This design was run with modified .lib files in place of the original ASAP7 PDK's. Gate delays, capacitances and power were changed (see the excerpt below), so these are not the results of the original ASAP7. The PDK's .lef, .gds and wire RC files are unchanged.

## config.mk

```make
export PLATFORM = asap7
export DESIGN_NAME = serial_adder
export DESIGN_NICKNAME = d
export VERILOG_FILES = /design/src/rtl/serial_adder_pkg.sv /design/src/rtl/fa_cell.sv /design/src/rtl/serial_adder.sv
export SDC_FILE = /design/constraint.sdc
export NUM_CORES = 1
export LEC_CHECK = 0
export BC_NLDM_LIB_FILES = /design/modified/asap7sc7p5t_AO_RVT_FF_nldm_211120.lib /design/modified/asap7sc7p5t_INVBUF_RVT_FF_nldm_220122.lib /design/modified/asap7sc7p5t_OA_RVT_FF_nldm_211120.lib /design/modified/asap7sc7p5t_SIMPLE_RVT_FF_nldm_211120.lib /design/modified/asap7sc7p5t_SEQ_RVT_FF_nldm_220123.lib
export BUFFER_PORTS_ARGS = -buffer_cell BUFx4_ASAP7_75t_R
export CORE_MARGIN = 0.5
export CORE_UTILIZATION = 55
export CORNER = BC
export DETAILED_ROUTE_END_ITERATION = 6
export PLACE_DENSITY = 0.81
export RECOVER_POWER = 100
export SYNTH_ARGS = -nofsm -noshare
export SYNTH_HDL_FRONTEND = slang
export SYNTH_SLANG_ARGS = --single-unit
```

## constraint.sdc

```tcl
# times in ps, capacitances in fF
create_clock -name clk -period 340 [get_ports clk]
set_input_delay 34 -clock clk [delete_from_list [all_inputs] [get_ports clk]]
set_output_delay 34 -clock clk [all_outputs]
set_load 10 [all_outputs]
```

## src/rtl/serial_adder_pkg.sv

```systemverilog
// Shared types and helpers for the serial_adder block.
package serial_adder_pkg;

    typedef enum logic [1:0] {
        IDLE = 2'd0,
        ADD  = 2'd1,
        DONE = 2'd2
    } state_t;

    // Width of the step counter for an n-step operation (at least one bit).
    function automatic int step_cnt_w(input int n);
        return (n > 1) ? $clog2(n) : 1;
    endfunction

endpackage

```

## src/rtl/fa_cell.sv

```systemverilog
// Single-bit full adder used as one slice of the serial adder's ripple chain.
module fa_cell (
    input  logic a,
    input  logic b,
    input  logic cin,
    output logic s,
    output logic cout
);

    assign s    = a ^ b ^ cin;
    assign cout = (a & b) | (a & cin) | (b & cin);

endmodule

```

## src/rtl/serial_adder.sv

```systemverilog
// Multi-cycle ripple adder: computes x + y + z in WIDTH/BITS_PER_CYCLE steps,
// LSB slice first, with valid/ready handshakes on both sides.
// Optional feature: define SERIAL_ADDER_SUBTRACT_EN to add a `sub` input that
// turns the operation into x - y - z (z acts as borrow-in).
module serial_adder
    import serial_adder_pkg::*;
#(
    parameter int WIDTH          = 4,
    parameter int BITS_PER_CYCLE = 1
) (
    input  logic             clk,
    input  logic             rst,
`ifdef SERIAL_ADDER_SUBTRACT_EN
    input  logic             sub,
`endif
    input  logic             in_valid,
    output logic             in_ready,
    input  logic [WIDTH-1:0] x,
    input  logic [WIDTH-1:0] y,
    input  logic             z,
    output logic             out_valid,
    input  logic             out_ready,
    output logic [WIDTH-1:0] S,
    output logic             C,
    output logic             V
);

    localparam int B  = BITS_PER_CYCLE;
    localparam int N  = WIDTH / BITS_PER_CYCLE;
    localparam int CW = step_cnt_w(N);

    if (BITS_PER_CYCLE < 1 || WIDTH < 1 || (WIDTH % BITS_PER_CYCLE) != 0) begin : g_bad_cfg
        $error("serial_adder: BITS_PER_CYCLE must divide WIDTH");
    end

    state_t           state;
    state_t           state_nxt;
    logic [CW-1:0]    cnt;
    logic [WIDTH-1:0] a_sh;
    logic [WIDTH-1:0] b_sh;
    logic [WIDTH-1:0] s_sh;
    logic             carry;
    logic             v_q;
    logic [B-1:0]     slice_s;
    logic [B:0]       rc;
    logic [WIDTH+B-1:0] s_cat;
    logic             accept;
    logic             last_step;

    assign in_ready  = !rst && (state == IDLE);
    assign accept    = in_valid && in_ready;
    assign last_step = (cnt == CW'(N - 1));
    assign out_valid = (state == DONE);
    assign S         = s_sh;
    assign C         = carry;
    assign V         = v_q;

    // Ripple slice over the low B bits of the operand shift registers.
    assign rc[0] = carry;
    for (genvar i = 0; i < B; i++) begin : g_slice
        fa_cell u_fa (
            .a   (a_sh[i]),
            .b   (b_sh[i]),
            .cin (rc[i]),
            .s   (slice_s[i]),
            .cout(rc[i+1])
        );
    end

    // New sum slice enters the result register from the top.
    assign s_cat = {slice_s, s_sh} >> B;

    // State register.
    always_ff @(posedge clk) begin
        if (rst) state <= IDLE;
        else     state <= state_nxt;
    end

    // Next-state logic.
    always_comb begin
        state_nxt = state;
        case (state)
            IDLE:    if (accept)    state_nxt = ADD;
            ADD:     if (last_step) state_nxt = DONE;
            DONE:    if (out_ready) state_nxt = IDLE;
            default:                state_nxt = IDLE;
        endcase
    end

    // Datapath: operand latch, per-step slice add, result and flag capture.
    always_ff @(posedge clk) begin
        if (rst) begin
            cnt   <= '0;
            s_sh  <= '0;
            carry <= 1'b0;
            v_q   <= 1'b0;
        end else begin
            case (state)
                IDLE: begin
                    if (accept) begin
                        a_sh <= x;
`ifdef SERIAL_ADDER_SUBTRACT_EN
                        b_sh  <= sub ? ~y : y;
                        carry <= sub ? ~z : z;
`else
                        b_sh  <= y;
                        carry <= z;
`endif
                        cnt  <= '0;
                    end
                end
                ADD: begin
                    a_sh  <= a_sh >> B;
                    b_sh  <= b_sh >> B;
                    s_sh  <= s_cat[WIDTH-1:0];
                    carry <= rc[B];
                    // On the final step rc[B-1] is the carry into the MSB.
                    v_q   <= rc[B-1] ^ rc[B];
                    cnt   <= cnt + 1'b1;
                end
                default: ;
            endcase
        end
    end

endmodule

```

## asap7_excerpts/config.mk

```make
# Excerpt of asap7/config.mk
# A value set with ?= is a default, which the design's own settings replace.
export DONT_USE_CELLS          = *x1p*_ASAP7* *xp*_ASAP7*
export DONT_USE_CELLS          += SDF* ICG*
export IO_PLACER_H             ?= M4
export IO_PLACER_V             ?= M5
export MIN_ROUTING_LAYER       ?= M2
export MIN_CLK_ROUTING_LAYER   ?= M4
export MAX_ROUTING_LAYER       ?= M7
```

## asap7_excerpts/tech.lef

```lef
# Excerpt of asap7/lef/asap7_tech_1x_201209.lef
LAYER M2
  TYPE ROUTING ;
  DIRECTION HORIZONTAL ;
  WIDTH 0.018 ;
  PITCH 0.045 0.036 ;
END M2
LAYER M3
  TYPE ROUTING ;
  DIRECTION VERTICAL ;
  PITCH 0.036 ;
  WIDTH 0.018 ;
END M3
LAYER M4
  TYPE ROUTING ;
  DIRECTION HORIZONTAL ;
  PITCH 0.048 ;
  WIDTH 0.024 ;
END M4
LAYER M5
  TYPE ROUTING ;
  DIRECTION VERTICAL ;
  PITCH 0.048 ;
  WIDTH 0.024 ;
END M5
LAYER M6
  TYPE ROUTING ;
  DIRECTION HORIZONTAL ;
  PITCH 0.064 ;
  WIDTH 0.032 ;
END M6
LAYER M7
  TYPE ROUTING ;
  DIRECTION VERTICAL ;
  PITCH 0.064 ;
  WIDTH 0.032 ;
  TYPE ROUTING ;
  DIRECTION VERTICAL ;
END M7
# Excerpt of asap7/lef/asap7sc7p5t_28_R_1x_220121a.lef
SITE asap7sc7p5t
  CLASS CORE ;
  SIZE 0.054 BY 0.270 ;
END asap7sc7p5t
```

## asap7_excerpts/setRC.tcl

```tcl
# Excerpt of asap7/setRC.tcl
# kohm/um and fF/um, for estimates until the routed wires are extracted.
set_layer_rc -layer M2 -resistance 4.62311E-02 -capacitance 1.84542E-01
set_layer_rc -layer M3 -resistance 3.63251E-02 -capacitance 1.53955E-01
set_layer_rc -layer M4 -resistance 2.03083E-02 -capacitance 1.89434E-01
set_layer_rc -layer M5 -resistance 1.93005E-02 -capacitance 1.71593E-01
set_layer_rc -layer M6 -resistance 1.18619E-02 -capacitance 1.76146E-01
set_layer_rc -layer M7 -resistance 1.25311E-02 -capacitance 1.47030E-01
set_wire_rc -signal -resistance 3.23151E-02 -capacitance 1.73323E-01
set_wire_rc -clock -resistance 5.13971E-02 -capacitance 1.44549E-01
```

## asap7_excerpts/modified/cells.lib

```liberty
/* modified .lib: these are not the original PDK's values */
/* An excerpt, not the whole library; the values are the modified ones that the flow read. It holds,
   for a selection of cell families, the type with the most instances after synthesis of run 1. Some
   cells of the worst setup path after layout of run 1 are included. Some of that path's arcs have
   their delay table, with only the index points near the path's slews and loads. Where several
   tables fit an arc's edges, the slowest sets its delay; tables that set no delay on this path are
   left out. Further tables are examples, with their first few index points only. Units and nominal
   conditions, the same in each file, are given once. Everything else is left out. */
/* /design/modified/asap7sc7p5t_AO_RVT_FF_nldm_211120.lib (modified) */
library (asap7sc7p5t_AO_RVT_FF_nldm_211120) {
  delay_model : table_lookup;
  capacitive_load_unit (1,ff);
  leakage_power_unit : "1pW";
  time_unit : "1ps";
  voltage_unit : "1V";
  nom_voltage : 0.77;
  lu_table_template (delay_template_7x7_x1) {
    variable_1 : input_net_transition;
    variable_2 : total_output_net_capacitance;
  }
  cell (AO21x1_ASAP7_75t_R) {
    area : 0.08748;
    leakage_power () {
      value : 63.9718;
    }
    pin (Y) {
      direction : output;
      function : "(A1 * A2) + (B)";
    }
    pin (A1) {
      direction : input;
      capacitance : 0.663409;
    }
    pin (A2) {
      direction : input;
      capacitance : 0.678565;
    }
    pin (B) {
      direction : input;
      capacitance : 0.678875;
    }
  }
  cell (AO221x1_ASAP7_75t_R) {
    area : 0.1458;
    pin (Y) {
      direction : output;
      function : "(A1 * A2) + (B1 * B2) + (C)";
      timing () {
        related_pin : "B2";
        timing_sense : positive_unate;
        timing_type : combinational;
        when : "(A1 * !A2 * B1 * !C)";
        cell_rise (delay_template_7x7_x1) {
          index_1 ("20, 40, 80, 160");
          index_2 ("0.72, 1.44");
          values ( \
            "30.48, 34.5361", \
            "34.607, 38.7994", \
            "40.9142, 45.2325", \
            "49.0821, 53.7599" \
          );
        }
      }
    }
    pin (A1) {
      direction : input;
      capacitance : 0.561106;
    }
    pin (A2) {
      direction : input;
      capacitance : 0.524527;
    }
    pin (B1) {
      direction : input;
      capacitance : 0.610365;
    }
    pin (B2) {
      direction : input;
      capacitance : 0.575217;
    }
    pin (C) {
      direction : input;
      capacitance : 0.571821;
    }
  }
}
/* /design/modified/asap7sc7p5t_INVBUF_RVT_FF_nldm_220122.lib (modified) */
library (asap7sc7p5t_INVBUF_RVT_FF_nldm_211120) {
  lu_table_template (delay_template_7x7_x1) {
    variable_1 : input_net_transition;
    variable_2 : total_output_net_capacitance;
  }
  power_lut_template (power_template_7x7_x1) {
    variable_1 : input_transition_time;
    variable_2 : total_output_net_capacitance;
  }
  cell (BUFx6f_ASAP7_75t_R) {
    area : 0.1458;
    leakage_power () {
      value : 341.818;
    }
    pin (Y) {
      direction : output;
      function : "A";
      timing () {
        related_pin : "A";
        timing_sense : positive_unate;
        timing_type : combinational;
        cell_rise (delay_template_7x7_x1) {
          index_1 ("5, 10, 20");
          index_2 ("2.88, 5.76");
          values ( \
            "12.8565, 14.81", \
            "14.6685, 16.6121", \
            "17.584, 19.5501" \
          );
        }
      }
    }
    pin (A) {
      direction : input;
      capacitance : 1.82643;
    }
  }
  cell (INVx1_ASAP7_75t_R) {
    area : 0.04374;
    leakage_power () {
      value : 37.8348;
    }
    pin (Y) {
      direction : output;
      function : "!A";
      timing () {
        related_pin : "A";
        timing_sense : negative_unate;
        timing_type : combinational;
        cell_rise (delay_template_7x7_x1) {
          index_1 ("40, 80, 160");
          index_2 ("2.88, 5.76, 11.52");
          values ( \
            "24.4424, 34.8938, 52.304", \
            "32.9015, 46.9718, 68.0506", \
            "44.5269, 63.7255, 91.8804" \
          );
        }
      }
      internal_power () {
        related_pin : "A";
        rise_power (power_template_7x7_x1) {
          index_1 ("5, 10");
          index_2 ("0.72, 1.44");
          values ( \
            "0.16392, 0.168822", \
            "0.157827, 0.160777" \
          );
        }
      }
    }
    pin (A) {
      direction : input;
      capacitance : 0.670042;
    }
  }
}
/* /design/modified/asap7sc7p5t_OA_RVT_FF_nldm_211120.lib (modified) */
library (asap7sc7p5t_OA_RVT_FF_nldm_211120) {
  lu_table_template (delay_template_7x7_x1) {
    variable_1 : input_net_transition;
    variable_2 : total_output_net_capacitance;
  }
  power_lut_template (power_template_7x7_x1) {
    variable_1 : input_transition_time;
    variable_2 : total_output_net_capacitance;
  }
  cell (OA211x2_ASAP7_75t_R) {
    area : 0.11664;
    leakage_power () {
      value : 123.054;
    }
    pin (Y) {
      direction : output;
      function : "(A1 * B * C) + (A2 * B * C)";
      timing () {
        related_pin : "A1";
        timing_sense : positive_unate;
        timing_type : combinational;
        cell_rise (delay_template_7x7_x1) {
          index_1 ("5, 10");
          index_2 ("1.44, 2.88");
          values ( \
            "26.1347, 30.0287", \
            "28.0512, 31.8161" \
          );
        }
      }
      internal_power () {
        related_pin : "C";
        when : "(!A1 * A2 * B)";
        rise_power (power_template_7x7_x1) {
          index_1 ("5, 10");
          index_2 ("1.44, 2.88");
          values ( \
            "0.314432, 0.322652", \
            "0.311516, 0.319458" \
          );
        }
      }
    }
    pin (A1) {
      direction : input;
      capacitance : 0.779279;
    }
    pin (A2) {
      direction : input;
      capacitance : 0.821403;
    }
    pin (B) {
      direction : input;
      capacitance : 0.629304;
    }
    pin (C) {
      direction : input;
      capacitance : 0.644056;
    }
  }
}
/* /design/modified/asap7sc7p5t_SIMPLE_RVT_FF_nldm_211120.lib (modified) */
library (asap7sc7p5t_SIMPLE_RVT_FF_nldm_250407) {
  lu_table_template (delay_template_7x7) {
    variable_1 : input_net_transition;
    variable_2 : total_output_net_capacitance;
  }
  cell (AND2x2_ASAP7_75t_R) {
    area : 0.08748;
    pin (Y) {
      direction : output;
      function : "(A * B)";
      timing () {
        related_pin : "B";
        timing_sense : positive_unate;
        timing_type : combinational;
        cell_rise (delay_template_7x7) {
          index_1 ("10, 20, 40, 80");
          index_2 ("1.44, 2.88, 5.76, 11.52, 23.04");
          values ( \
            "30.5741, 35.3501, 43.6233, 58.7598, 88.0479", \
            "35.6673, 40.4408, 48.7531, 63.8685, 93.1534", \
            "42.402, 47.2719, 55.6809, 71.0319, 100.374", \
            "51.1632, 56.1223, 64.5945, 79.8825, 109.332" \
          );
        }
      }
    }
    pin (A) {
      direction : input;
      capacitance : 0.712564;
    }
    pin (B) {
      direction : input;
      capacitance : 0.727034;
    }
  }
  cell (AND3x1_ASAP7_75t_R) {
    area : 0.08748;
    cell_leakage_power : 57.3892;
    leakage_power () {
      value : 57.3892;
    }
    pin (Y) {
      direction : output;
      function : "(A * B * C)";
    }
    pin (A) {
      direction : input;
      capacitance : 0.823186;
    }
    pin (B) {
      direction : input;
      capacitance : 0.771683;
    }
    pin (C) {
      direction : input;
      capacitance : 0.813225;
    }
  }
  cell (FAx1_ASAP7_75t_R) {
    area : 0.20412;
    cell_leakage_power : 135.25;
    leakage_power () {
      value : 135.25;
    }
    pin (CON) {
      direction : output;
      function : "(!A * !B) + (!A * !CI) + (!B * !CI)";
      timing () {
        related_pin : "A";
        timing_sense : negative_unate;
        timing_type : combinational;
        cell_rise (delay_template_7x7) {
          index_1 ("5, 10");
          index_2 ("0.72, 1.44, 2.88");
          values ( \
            "27.6708, 35.1172, 49.8463", \
            "30.3388, 37.8102, 52.583" \
          );
        }
      }
    }
    pin (SN) {
      direction : output;
      function : "(A * B * !CI) + (A * !B * CI) + (!A * B * CI) + (!A * !B * !CI)";
    }
    pin (A) {
      direction : input;
      capacitance : 2.96276;
    }
    pin (B) {
      direction : input;
      capacitance : 3.25087;
    }
    pin (CI) {
      direction : input;
      capacitance : 2.39437;
    }
  }
  cell (NAND2x1_ASAP7_75t_R) {
    area : 0.08748;
    cell_leakage_power : 58.4182;
    leakage_power () {
      value : 58.4182;
    }
    pin (Y) {
      direction : output;
      function : "(!A) + (!B)";
      timing () {
        related_pin : "A";
        timing_sense : negative_unate;
        timing_type : combinational;
        cell_rise (delay_template_7x7) {
          index_1 ("5, 10, 20");
          index_2 ("0.72, 1.44");
          values ( \
            "11.3998, 14.3431", \
            "13.8092, 16.7701", \
            "18.0726, 21.5956" \
          );
        }
      }
    }
    pin (A) {
      direction : input;
      capacitance : 1.20846;
    }
    pin (B) {
      direction : input;
      capacitance : 1.21022;
    }
  }
  cell (NOR2x1_ASAP7_75t_R) {
    area : 0.08748;
    cell_leakage_power : 35.7809;
    leakage_power () {
      value : 35.7809;
    }
    pin (Y) {
      direction : output;
      function : "(!A * !B)";
      timing () {
        related_pin : "A";
        timing_sense : negative_unate;
        timing_type : combinational;
        cell_rise (delay_template_7x7) {
          index_1 ("5, 10, 20");
          index_2 ("0.72, 1.44, 2.88");
          values ( \
            "11.1204, 14.2165, 20.272", \
            "13.1178, 16.3128, 22.3986", \
            "15.6912, 19.5004, 26.2628" \
          );
        }
      }
    }
    pin (A) {
      direction : input;
      capacitance : 1.53611;
    }
    pin (B) {
      direction : input;
      capacitance : 1.55691;
    }
  }
  cell (OR3x1_ASAP7_75t_R) {
    area : 0.08748;
    cell_leakage_power : 72.0786;
    leakage_power () {
      value : 72.0786;
    }
    pin (Y) {
      direction : output;
      function : "(A) + (B) + (C)";
      timing () {
        related_pin : "A";
        timing_sense : positive_unate;
        timing_type : combinational;
        cell_rise (delay_template_7x7) {
          index_1 ("5, 10, 20");
          index_2 ("0.72, 1.44, 2.88");
          values ( \
            "15.877, 19.1851, 25.3856", \
            "18.1136, 21.4259, 27.6383", \
            "21.1686, 24.5286, 30.8261" \
          );
        }
      }
    }
    pin (A) {
      direction : input;
      capacitance : 0.640621;
    }
    pin (B) {
      direction : input;
      capacitance : 0.600923;
    }
    pin (C) {
      direction : input;
      capacitance : 0.633343;
    }
  }
  cell (XOR2x2_ASAP7_75t_R) {
    area : 0.16038;
    cell_leakage_power : 209.768;
    leakage_power () {
      value : 209.768;
    }
    pin (Y) {
      direction : output;
      function : "(A * !B) + (!A * B)";
      timing () {
        related_pin : "A";
        timing_sense : non_unate;
        timing_type : combinational;
        cell_rise (delay_template_7x7) {
          index_1 ("5, 10");
          index_2 ("1.44, 2.88");
          values ( \
            "32.8593, 36.5368", \
            "34.9465, 38.6299" \
          );
        }
      }
    }
    pin (A) {
      direction : input;
      capacitance : 1.13524;
    }
    pin (B) {
      direction : input;
      capacitance : 1.23318;
    }
  }
}
/* /design/modified/asap7sc7p5t_SEQ_RVT_FF_nldm_220123.lib (modified) */
library (asap7sc7p5t_SEQ_RVT_FF_nldm_220123) {
  lu_table_template (delay_template_7x7) {
    variable_1 : input_net_transition;
    variable_2 : total_output_net_capacitance;
  }
  power_lut_template (passive_power_template_7x1) {
    variable_1 : input_transition_time;
  }
  cell (DFFHQNx1_ASAP7_75t_R) {
    area : 0.2916;
    leakage_power () {
      value : 131.107;
    }
    pin (QN) {
      direction : output;
      function : "IQN";
      timing () {
        related_pin : "CLK";
        timing_sense : non_unate;
        timing_type : rising_edge;
        cell_fall (delay_template_7x7) {
          index_1 ("20, 40");
          index_2 ("5.76, 11.52, 23.04");
          values ( \
            "67.7868, 86.1304, 119.914", \
            "72.6473, 90.9779, 124.777" \
          );
        }
      }
    }
    pin (CLK) {
      direction : input;
      capacitance : 0.610752;
      internal_power () {
        when : "(!D * !QN)";
        fall_power (passive_power_template_7x1) {
          index_1 ("5, 10, 20");
          values ( \
            "0.729938, 0.724046, 0.718802" \
          );
        }
      }
    }
    pin (D) {
      direction : input;
      capacitance : 0.726979;
    }
    ff (IQN,IQNN) {
      clocked_on : "CLK";
      next_state : "!D";
    }
  }
}
```

# results with the modified .lib
Cells and area after synthesis of run 1, for the excerpt's cell types
{"lib_cell": "INVx1", "count": 19, "area_um2": 0.831}
{"lib_cell": "DFFHQNx1", "count": 18, "area_um2": 5.249}
{"lib_cell": "OA211x2", "count": 13, "area_um2": 1.516}
{"lib_cell": "OR3x1", "count": 9, "area_um2": 0.787}
{"lib_cell": "AO21x1", "count": 7, "area_um2": 0.612}
{"lib_cell": "AND3x1", "count": 6, "area_um2": 0.525}
{"lib_cell": "NAND2x1", "count": 4, "area_um2": 0.350}
{"lib_cell": "AND2x2", "count": 3, "area_um2": 0.262}
{"lib_cell": "BUFx6f", "count": 2, "area_um2": 0.292}
{"lib_cell": "NOR2x1", "count": 2, "area_um2": 0.175}
{"lib_cell": "FAx1", "count": 1, "area_um2": 0.204}
{"lib_cell": "XOR2x2", "count": 1, "area_um2": 0.160}
{"lib_cell": "AO221x1", "count": 1, "area_um2": 0.146}
{"lib_cell": "other types (8)", "count": 16, "area_um2": 1.691}
{"lib_cell": "all cells", "count": 102, "area_um2": 12.801}

Slew, load and delay along the final worst setup path of run 1
With extracted wires. A load is pins plus wire; the timer also models wire resistance, so a delay can differ from the table's value at that load.
{"block": "layout_path_start", "path_type": "flip-flop to flip-flop", "launch_clk_at_ps": 40.7}
{"lib_cell": "DFFHQNx1", "arc": "CLK -> QN", "edges": "rise -> fall", "wire_delay_in_ps": 0.0, "in_slew_ps": 27.6, "fanout": 12, "load_fF": 9.48, "cell_delay_ps": 81.0}
{"lib_cell": "INVx1", "arc": "A -> Y", "edges": "fall -> rise", "wire_delay_in_ps": 0.2, "in_slew_ps": 72.9, "fanout": 10, "load_fF": 8.69, "cell_delay_ps": 55.0}
{"lib_cell": "AND2x2", "arc": "B -> Y", "edges": "rise -> rise", "wire_delay_in_ps": 0.4, "in_slew_ps": 77.1, "fanout": 9, "load_fF": 9.46, "cell_delay_ps": 73.2}
{"lib_cell": "AO221x1", "arc": "B2 -> Y", "edges": "rise -> rise", "wire_delay_in_ps": 0.4, "in_slew_ps": 64.8, "fanout": 1, "load_fF": 0.94, "cell_delay_ps": 39.8}
{"lib_cell": "AND2x2", "arc": "B -> Y", "edges": "rise -> rise", "wire_delay_in_ps": 0.1, "in_slew_ps": 17.8, "fanout": 1, "load_fF": 0.80, "cell_delay_ps": 32.4}
{"block": "layout_capture", "arrival_ps": 323.1, "required_ps": 372.5, "slack_ps": 49.4}

# results with the modified .lib
==> impl_metrics.env, run 1 <==
export IMPL_cts_tree="done"
export IMPL_area_growth_pct=18.8
export IMPL_grt_util_all_layers_pct=7.82
export IMPL_cts_sinks=18
export IMPL_drv_cap=0
export IMPL_power_static_leakage_nw=8.90
export IMPL_final_area_um2=15.2
export IMPL_postCtsResizedCells=0
export IMPL_syn_area_um2=12.8
export IMPL_slew_headroom_pct=69.0
export IMPL_pwr_share_comb_pct=30.2
export IMPL_ant_nets=0
export IMPL_path_buf_inv=1
export IMPL_placed_area_um2=15.4
export IMPL_cp_depth=4
export IMPL_cts_root_buf="BUFx2"
export IMPL_cp_slowest_stage_delay_ps=81
export IMPL_die_h_um=5.82
export IMPL_crit_family="simple AND/OR/NAND/NOR gates"
export IMPL_timing_final_ws_setup_ps=49.4
export IMPL_h_tree_depth=1
export IMPL_dr_first_iter_drc_count=31
export IMPL_num_io_pins=21
export IMPL_fin_skew_ps=2.72
export IMPL_clockBufferDepth=2
export IMPL_grt_overflow_total=0
export IMPL_drt_pass1_iterations=2
export IMPL_slew_violations=0
export IMPL_clkPwrFrac_pct=21.0
export IMPL_synth_nets=116
export IMPL_grt_pass1_vias=908
export IMPL_end_kind="register"
export IMPL_clk_pin_slew_ps=28
export IMPL_worst_path_max_fanout=12
export IMPL_top_layer_used="M5"
export IMPL_fin_crit_sh_pct=85.5
export IMPL_max_freq_mhz=3440
export IMPL_hp_class="in -> reg"
export IMPL_grt_pass1_wl_um=344
export IMPL_cp_start_kind="register"
export IMPL_nNetsFinal=137
export IMPL_coreArea_um2=21.8
export IMPL_grt_max_degree=13
export IMPL_synth_seq_area_share_pct=41.0
export IMPL_wl_um=200
export IMPL_tightestPinTransition_ps=99.1
export IMPL_initial_utilization_pct=58.7
export IMPL_viasPerCell=6.06
export IMPL_m4_length_um=17
export IMPL_setup_violations=0
export IMPL_yosysWarnings=1
export IMPL_crit_path_frequent_cell="AND2x2"
export IMPL_diodes=0
export IMPL_port_buffers=20
export IMPL_ctsHoldBuffers=0
export IMPL_drive_gt1_share_pct=38.0
export IMPL_dp_hpwl_um=152
export IMPL_cts_buffers=3
export IMPL_slowest_stage="DFFHQNx1"
export IMPL_gp_congestion=0.484
export IMPL_swShare_pct=33.1
export IMPL_outcome="finished clean"
export IMPL_ys_types=21
export IMPL_p_sw_mw=0.0680
export IMPL_std_cell_rows=17
export IMPL_finalSetupTns_ps=0
export IMPL_fin_crit_ps=291
export IMPL_crit_required_ps=372
export IMPL_dieArea_um2=33.9
export IMPL_rsz0062_at_grt="false"
export IMPL_place_ws_ps=81.5
export IMPL_wl_m2_um=76
export IMPL_crit_arrival_ps=323
export IMPL_critPathKind="reg -> reg"
export IMPL_wl_per_cell_um=1.29
export IMPL_wl_m3_um=98
export IMPL_worst_r2r_path_depth=4
export IMPL_synth_seq_cells=18
export IMPL_syn_inst=102
export IMPL_worstHoldPathCells=2
export IMPL_insertion_delay_ps=41
export IMPL_syn_area_per_cell_um2=0.126
export IMPL_seqPwrFrac_pct=48.8
export IMPL_die_w_um=5.82
export IMPL_vias=939
export IMPL_hold_viol=0
export IMPL_p_int_mw=0.137
export IMPL_cts_setup_buffers=0
export IMPL_ir_worst_vdd_mv=3.97
export IMPL_path_cells="INVx1 -> AND2x2 -> AO221x1 -> AND2x2"
export IMPL_drc=0
export IMPL_p_per_area_nw_per_um2=13500
-- placed cells by master (no fill, tap or decap) --
| master | n |
|---|---|
| BUFx2 | 11 |
| INVx2 | 1 |
| AOI21x1 | 6 |
| OR3x1 | 9 |
| INVx1 | 20 |
| AO221x1 | 1 |
| NAND2x1 | 5 |
| AO21x2 | 3 |
| AO21x1 | 7 |
| FAx1 | 1 |
| OA211x2 | 13 |
| DFFHQNx1 | 18 |
| BUFx4 | 12 |
| AND2x2 | 4 |
| AND3x1 | 6 |
| NOR2x1 | 2 |
| XOR2x2 | 1 |
| BUFx3 | 1 |
-- layer usage --
metal | track usage [%] | up-vias
M1 | - | 376
M2 | 18.4 | 486
M3 | 14.1 | 56
M4 | 2.00 | 21
M5 | 4.13 | 0
M6 | 0 | 0
M7 | 0 | -
-- cell families after synthesis --
kind of cell	count (synthesis)	synth area share, %
adders and majority gates	1	1.59
xor gates and xnor gates	1	1.25
buffers and inverters	26	11.8
and+or+nand+nor	26	18.7
DFF	18	41.0
AOI/OAI and AO/OA	30	25.6
-- through the flow --
| stage | hold WS [ps] | cells | total power, mW | utilization [%] |
|---|---|---|---|---|
| 2_1_floorplan | 29.1 | 102 | 0.155 | - |
| 3_3_place_gp | 49.0 | 152 | 0.168 | 70.6 |
| 3_5_place_dp | 49.4 | 152 | 0.169 | 70.6 |
| 4_1_cts | 4.75 | 155 | 0.209 | 71.6 |
| 5_1_grt | 5.13 | 155 | 0.210 | 69.7 |
| 6_report | 5.48 | 155 | 0.205 | 69.7 |
-- cell type report --
type                    instances  area (um^2)
flip-flops and latches         18         5.25
fillers                       121         6.60
well taps                      34        0.991
multi-input cells              58         5.92
clock buffers                   3        0.219
repair buffers                 21         1.90
inverters                      21        0.933
-- registers in the layout, indices dropped and copies added (netlist names) --
name	cells
S	4
a_sh	4
b_sh	4
cnt	2
state	2
C	1
V	1
-- power groups by stage --
stage          Sequential [mW]  Clock [mW]  Combinational, mW
2_1_floorplan            0.102           0             0.0529
3_3_place_gp             0.103           0             0.0648
3_5_place_dp             0.104           0             0.0652
4_1_cts                  0.101      0.0436             0.0654
5_1_grt                  0.101      0.0450             0.0642
6_report                 0.100      0.0431             0.0621
-- path summary, 6_finish.rpt --
path	from	slack (ps)	to
min reg2reg	b_sh[2]	51	b_sh[2]
max reg2reg	state[0]	49	cnt[1]
max	state[0]	49	cnt[1]
min	rst	5	state[1]
-- cells in the mapped netlist (all sizes together) --
master	instances	area, um^2
FA	1	0.204
INV	21	0.991
NAND2	5	0.496
AO221	1	0.146
OA211	13	1.52
BUF	5	0.525
AND2	4	0.408
AND3	6	0.525
DFFHQN	18	5.25
NOR2	2	0.175
AO21	10	0.919
OR3	9	0.787
AOI21	6	0.700
XOR2	1	0.160
-- worst register-to-register path: stages, from the launching register on --
cell and delay (ps):
DFFHQNx1 81, INVx1 55, AND2x2 74, AO221x1 40
AND2x2 33
Note: power is estimated with default switching activity, not from simulation.
==> run 2, diff against run 1 <==
- SYNTH_HIERARCHICAL: default -> 1
- SYNTH_MINIMUM_KEEP_SIZE: default -> 0
# results with the modified .lib
==> run 2 against run 1 <==
Against the previous run: first-iteration DRC count fell by 23%; highest routed layer unchanged; sequential cell count did not move; synthesized area rose by 0.80%; via count fell by 0.96%.
==> impl_metrics.env, run 2 <==
export IMPL_syn_area_per_cell_um2=0.127
export IMPL_outcome="finished clean"
export IMPL_placed_area_um2=15.4
export IMPL_rsz0062_at_grt="false"
export IMPL_yosysTopAreaCell="DFFHQNx1"
export IMPL_gp_congestion=0.491
export IMPL_cts_setup_buffers=0
export IMPL_gr_usage_m2_pct=19.6
export IMPL_cts_tree="done"
export IMPL_syn_inst=102
export IMPL_worst_path_max_fanout=15
export IMPL_grt_overflow_total=0
export IMPL_grt_pass1_wl_um=357
export IMPL_hp_class="in -> reg"
export IMPL_std_cell_rows=17
export IMPL_path_cells="NAND2x1 -> AND3x1 -> AO21x1"
export IMPL_synth_nets=116
export IMPL_m3_usage_pct=15.0
export IMPL_fin_crit_ps=288
export IMPL_area_growth_pct=19.8
export IMPL_die_h_um=5.84
export IMPL_coreArea_um2=21.8
export IMPL_vias=930
export IMPL_wl_per_cell_um=1.28
export IMPL_slew_headroom_pct=53.7
export IMPL_grt_util_all_layers_pct=8.04
export IMPL_top_usage_layer="M2"
export IMPL_fin_crit_sh_pct=84.7
export IMPL_yosys_top_cells_area="DFFHQNx1, OA211x2, AO21x1, AOI21x1, INVx1"
export IMPL_diodes=0
export IMPL_initial_utilization_pct=59.2
export IMPL_r2r_start="state[1]"
export IMPL_num_io_pins=21
export IMPL_finalPower_mw=0.229
export IMPL_viasPerCell=6.04
export IMPL_drive_gt1_share_pct=39.2
export IMPL_tightestPinTransition_ps=148
export IMPL_drv_cap=0
export IMPL_power_static_leakage_nw=8.89
export IMPL_ys_types=22
export IMPL_setup_violations=0
export IMPL_finalSetupTns_ps=0
export IMPL_end_kind="register"
export IMPL_synthTopCellsByCount="DFFHQNx1, INVx1, AO21x1, OA211x2, AOI21x1"
export IMPL_crit_arrival_ps=317
export IMPL_synth_ff_type="DFFHQNx1"
export IMPL_synth_top_area_share_pct=40.7
export IMPL_drt_pass1_iterations=3
export IMPL_nNetsFinal=135
export IMPL_synth_seq_area_share_pct=40.7
export IMPL_slew_violations=0
export IMPL_ctsHoldBuffers=0
export IMPL_final_common_cell="DFFHQNx1"
export IMPL_holdPathEnd="state[1]"
export IMPL_dieArea_um2=34.1
export IMPL_slowest_stage="NAND2x1"
export IMPL_yosysWarnings=33
export IMPL_r2r_end="b_sh[3]"
export IMPL_rrSetupSlack_ps=52
export IMPL_grt_pass1_vias=910
export IMPL_ir_worst_vdd_mv=5.01
export IMPL_final_area_um2=15.5
export IMPL_hp_start="rst"
export IMPL_clockBufferDepth=2
export IMPL_crit_family="simple AND/OR/NAND/NOR gates"
export IMPL_clk_pin_slew_ps=30
export IMPL_fillCellCount=132
export IMPL_cts_sinks=18
export IMPL_cp_start_kind="register"
export IMPL_most_common_layout_cells="DFFHQNx1, INVx1, AO21x1, OA211x2, BUFx4"
export IMPL_insertion_delay_ps=41
export IMPL_drc=0
export IMPL_synthArstFlopShare_pct=0
export IMPL_p_per_area_nw_per_um2=14800
export IMPL_hold_viol=0
export IMPL_path_buf_inv=0
export IMPL_grt_max_degree=16
export IMPL_worstHoldPathCells=2
export IMPL_critPathKind="reg -> reg"
export IMPL_fin_skew_ps=2.89
export IMPL_h_tree_depth=1
export IMPL_postCtsResizedCells=0
export IMPL_dp_hpwl_um=152
export IMPL_port_buffers=20
export IMPL_ant_nets=0
export IMPL_grtUsagem4_pct=1.86
export IMPL_dr_first_iter_drc_count=24
export IMPL_cts_root_buf="BUFx2"
export IMPL_yosysMostFrequentCell="DFFHQNx1"
export IMPL_max_freq_mhz=3470
export IMPL_synth_seq_cells=18
export IMPL_worst_r2r_path_depth=3
export IMPL_cts_buffers=3
export IMPL_cp_slowest_stage_delay_ps=105
export IMPL_syn_area_um2=12.9
export IMPL_crit_required_ps=369
export IMPL_die_w_um=5.84
export IMPL_wl_um=197
run 2: cells by family after synthesis:
family	count (synthesis)	synth area share (%)
DFF	18	40.7
xor gates and xnor gates	1	1.24
buffers and inverters	26	12.4
adders and majority gates	1	1.58
and+or+nand+nor	18	12.8
AOI/OAI and AO/OA	38	31.3
run 2: through the flow:
| step | cells | hold WS (ps) | util (%) | setup WS [ps] |
|---|---|---|---|---|
| 2_1_floorplan | 102 | 29.1 | - | 51.8 |
| 3_3_place_gp | 150 | 50.0 | 70.4 | 78.8 |
| 3_5_place_dp | 150 | 50.6 | 70.4 | 75.3 |
| 4_1_cts | 154 | 3.41 | 72.2 | 49.1 |
| 5_1_grt | 154 | 2.79 | 70.9 | 44.6 |
| 6_report | 154 | 3.16 | 70.9 | 52.1 |
run 2: metal layers:
layer / vias to the layer above / wire length [um]
M5: 0 / 9
M7: - / 0
M6: 0 / 0
M2: 489 / 82
M4: 16 / 10
M1: 375 / -
M3: 50 / 95
run 2: layout make-up:
cell class	count	area (um^2)	area share, %
clock buffers	4	0.394	2.55
flip-flops and latches	18	5.25	34.0
well taps	34	0.991	6.42
inverters	19	0.933	6.04
multi-input cells	58	5.99	38.8
repair buffers	21	1.90	12.3
run 2: worst reg2reg max path, stage delays in order, from the launching register on:
cell and delay, ps:
DFFHQNx1 92, NAND2x1 108, AND3x1 53, AO21x1 23
run 2: worst max-delay path by stage:
stage,from,endpoint,cells after the start
final,state[1],b_sh[3],3
after detailed placement,state[1],b_sh[1],3
after floorplan,C,C,6
after global routing,state[1],b_sh[3],3
after CTS,state[1],out_valid,3
after global placement,state[1],a_sh[1],3
run 2: power by group:
part           switching [mW]  internal [mW]  leakage (nW)
sequential            0.00699         0.0926          2.45
clock                  0.0298         0.0326         0.370
combinational          0.0362         0.0306          6.06
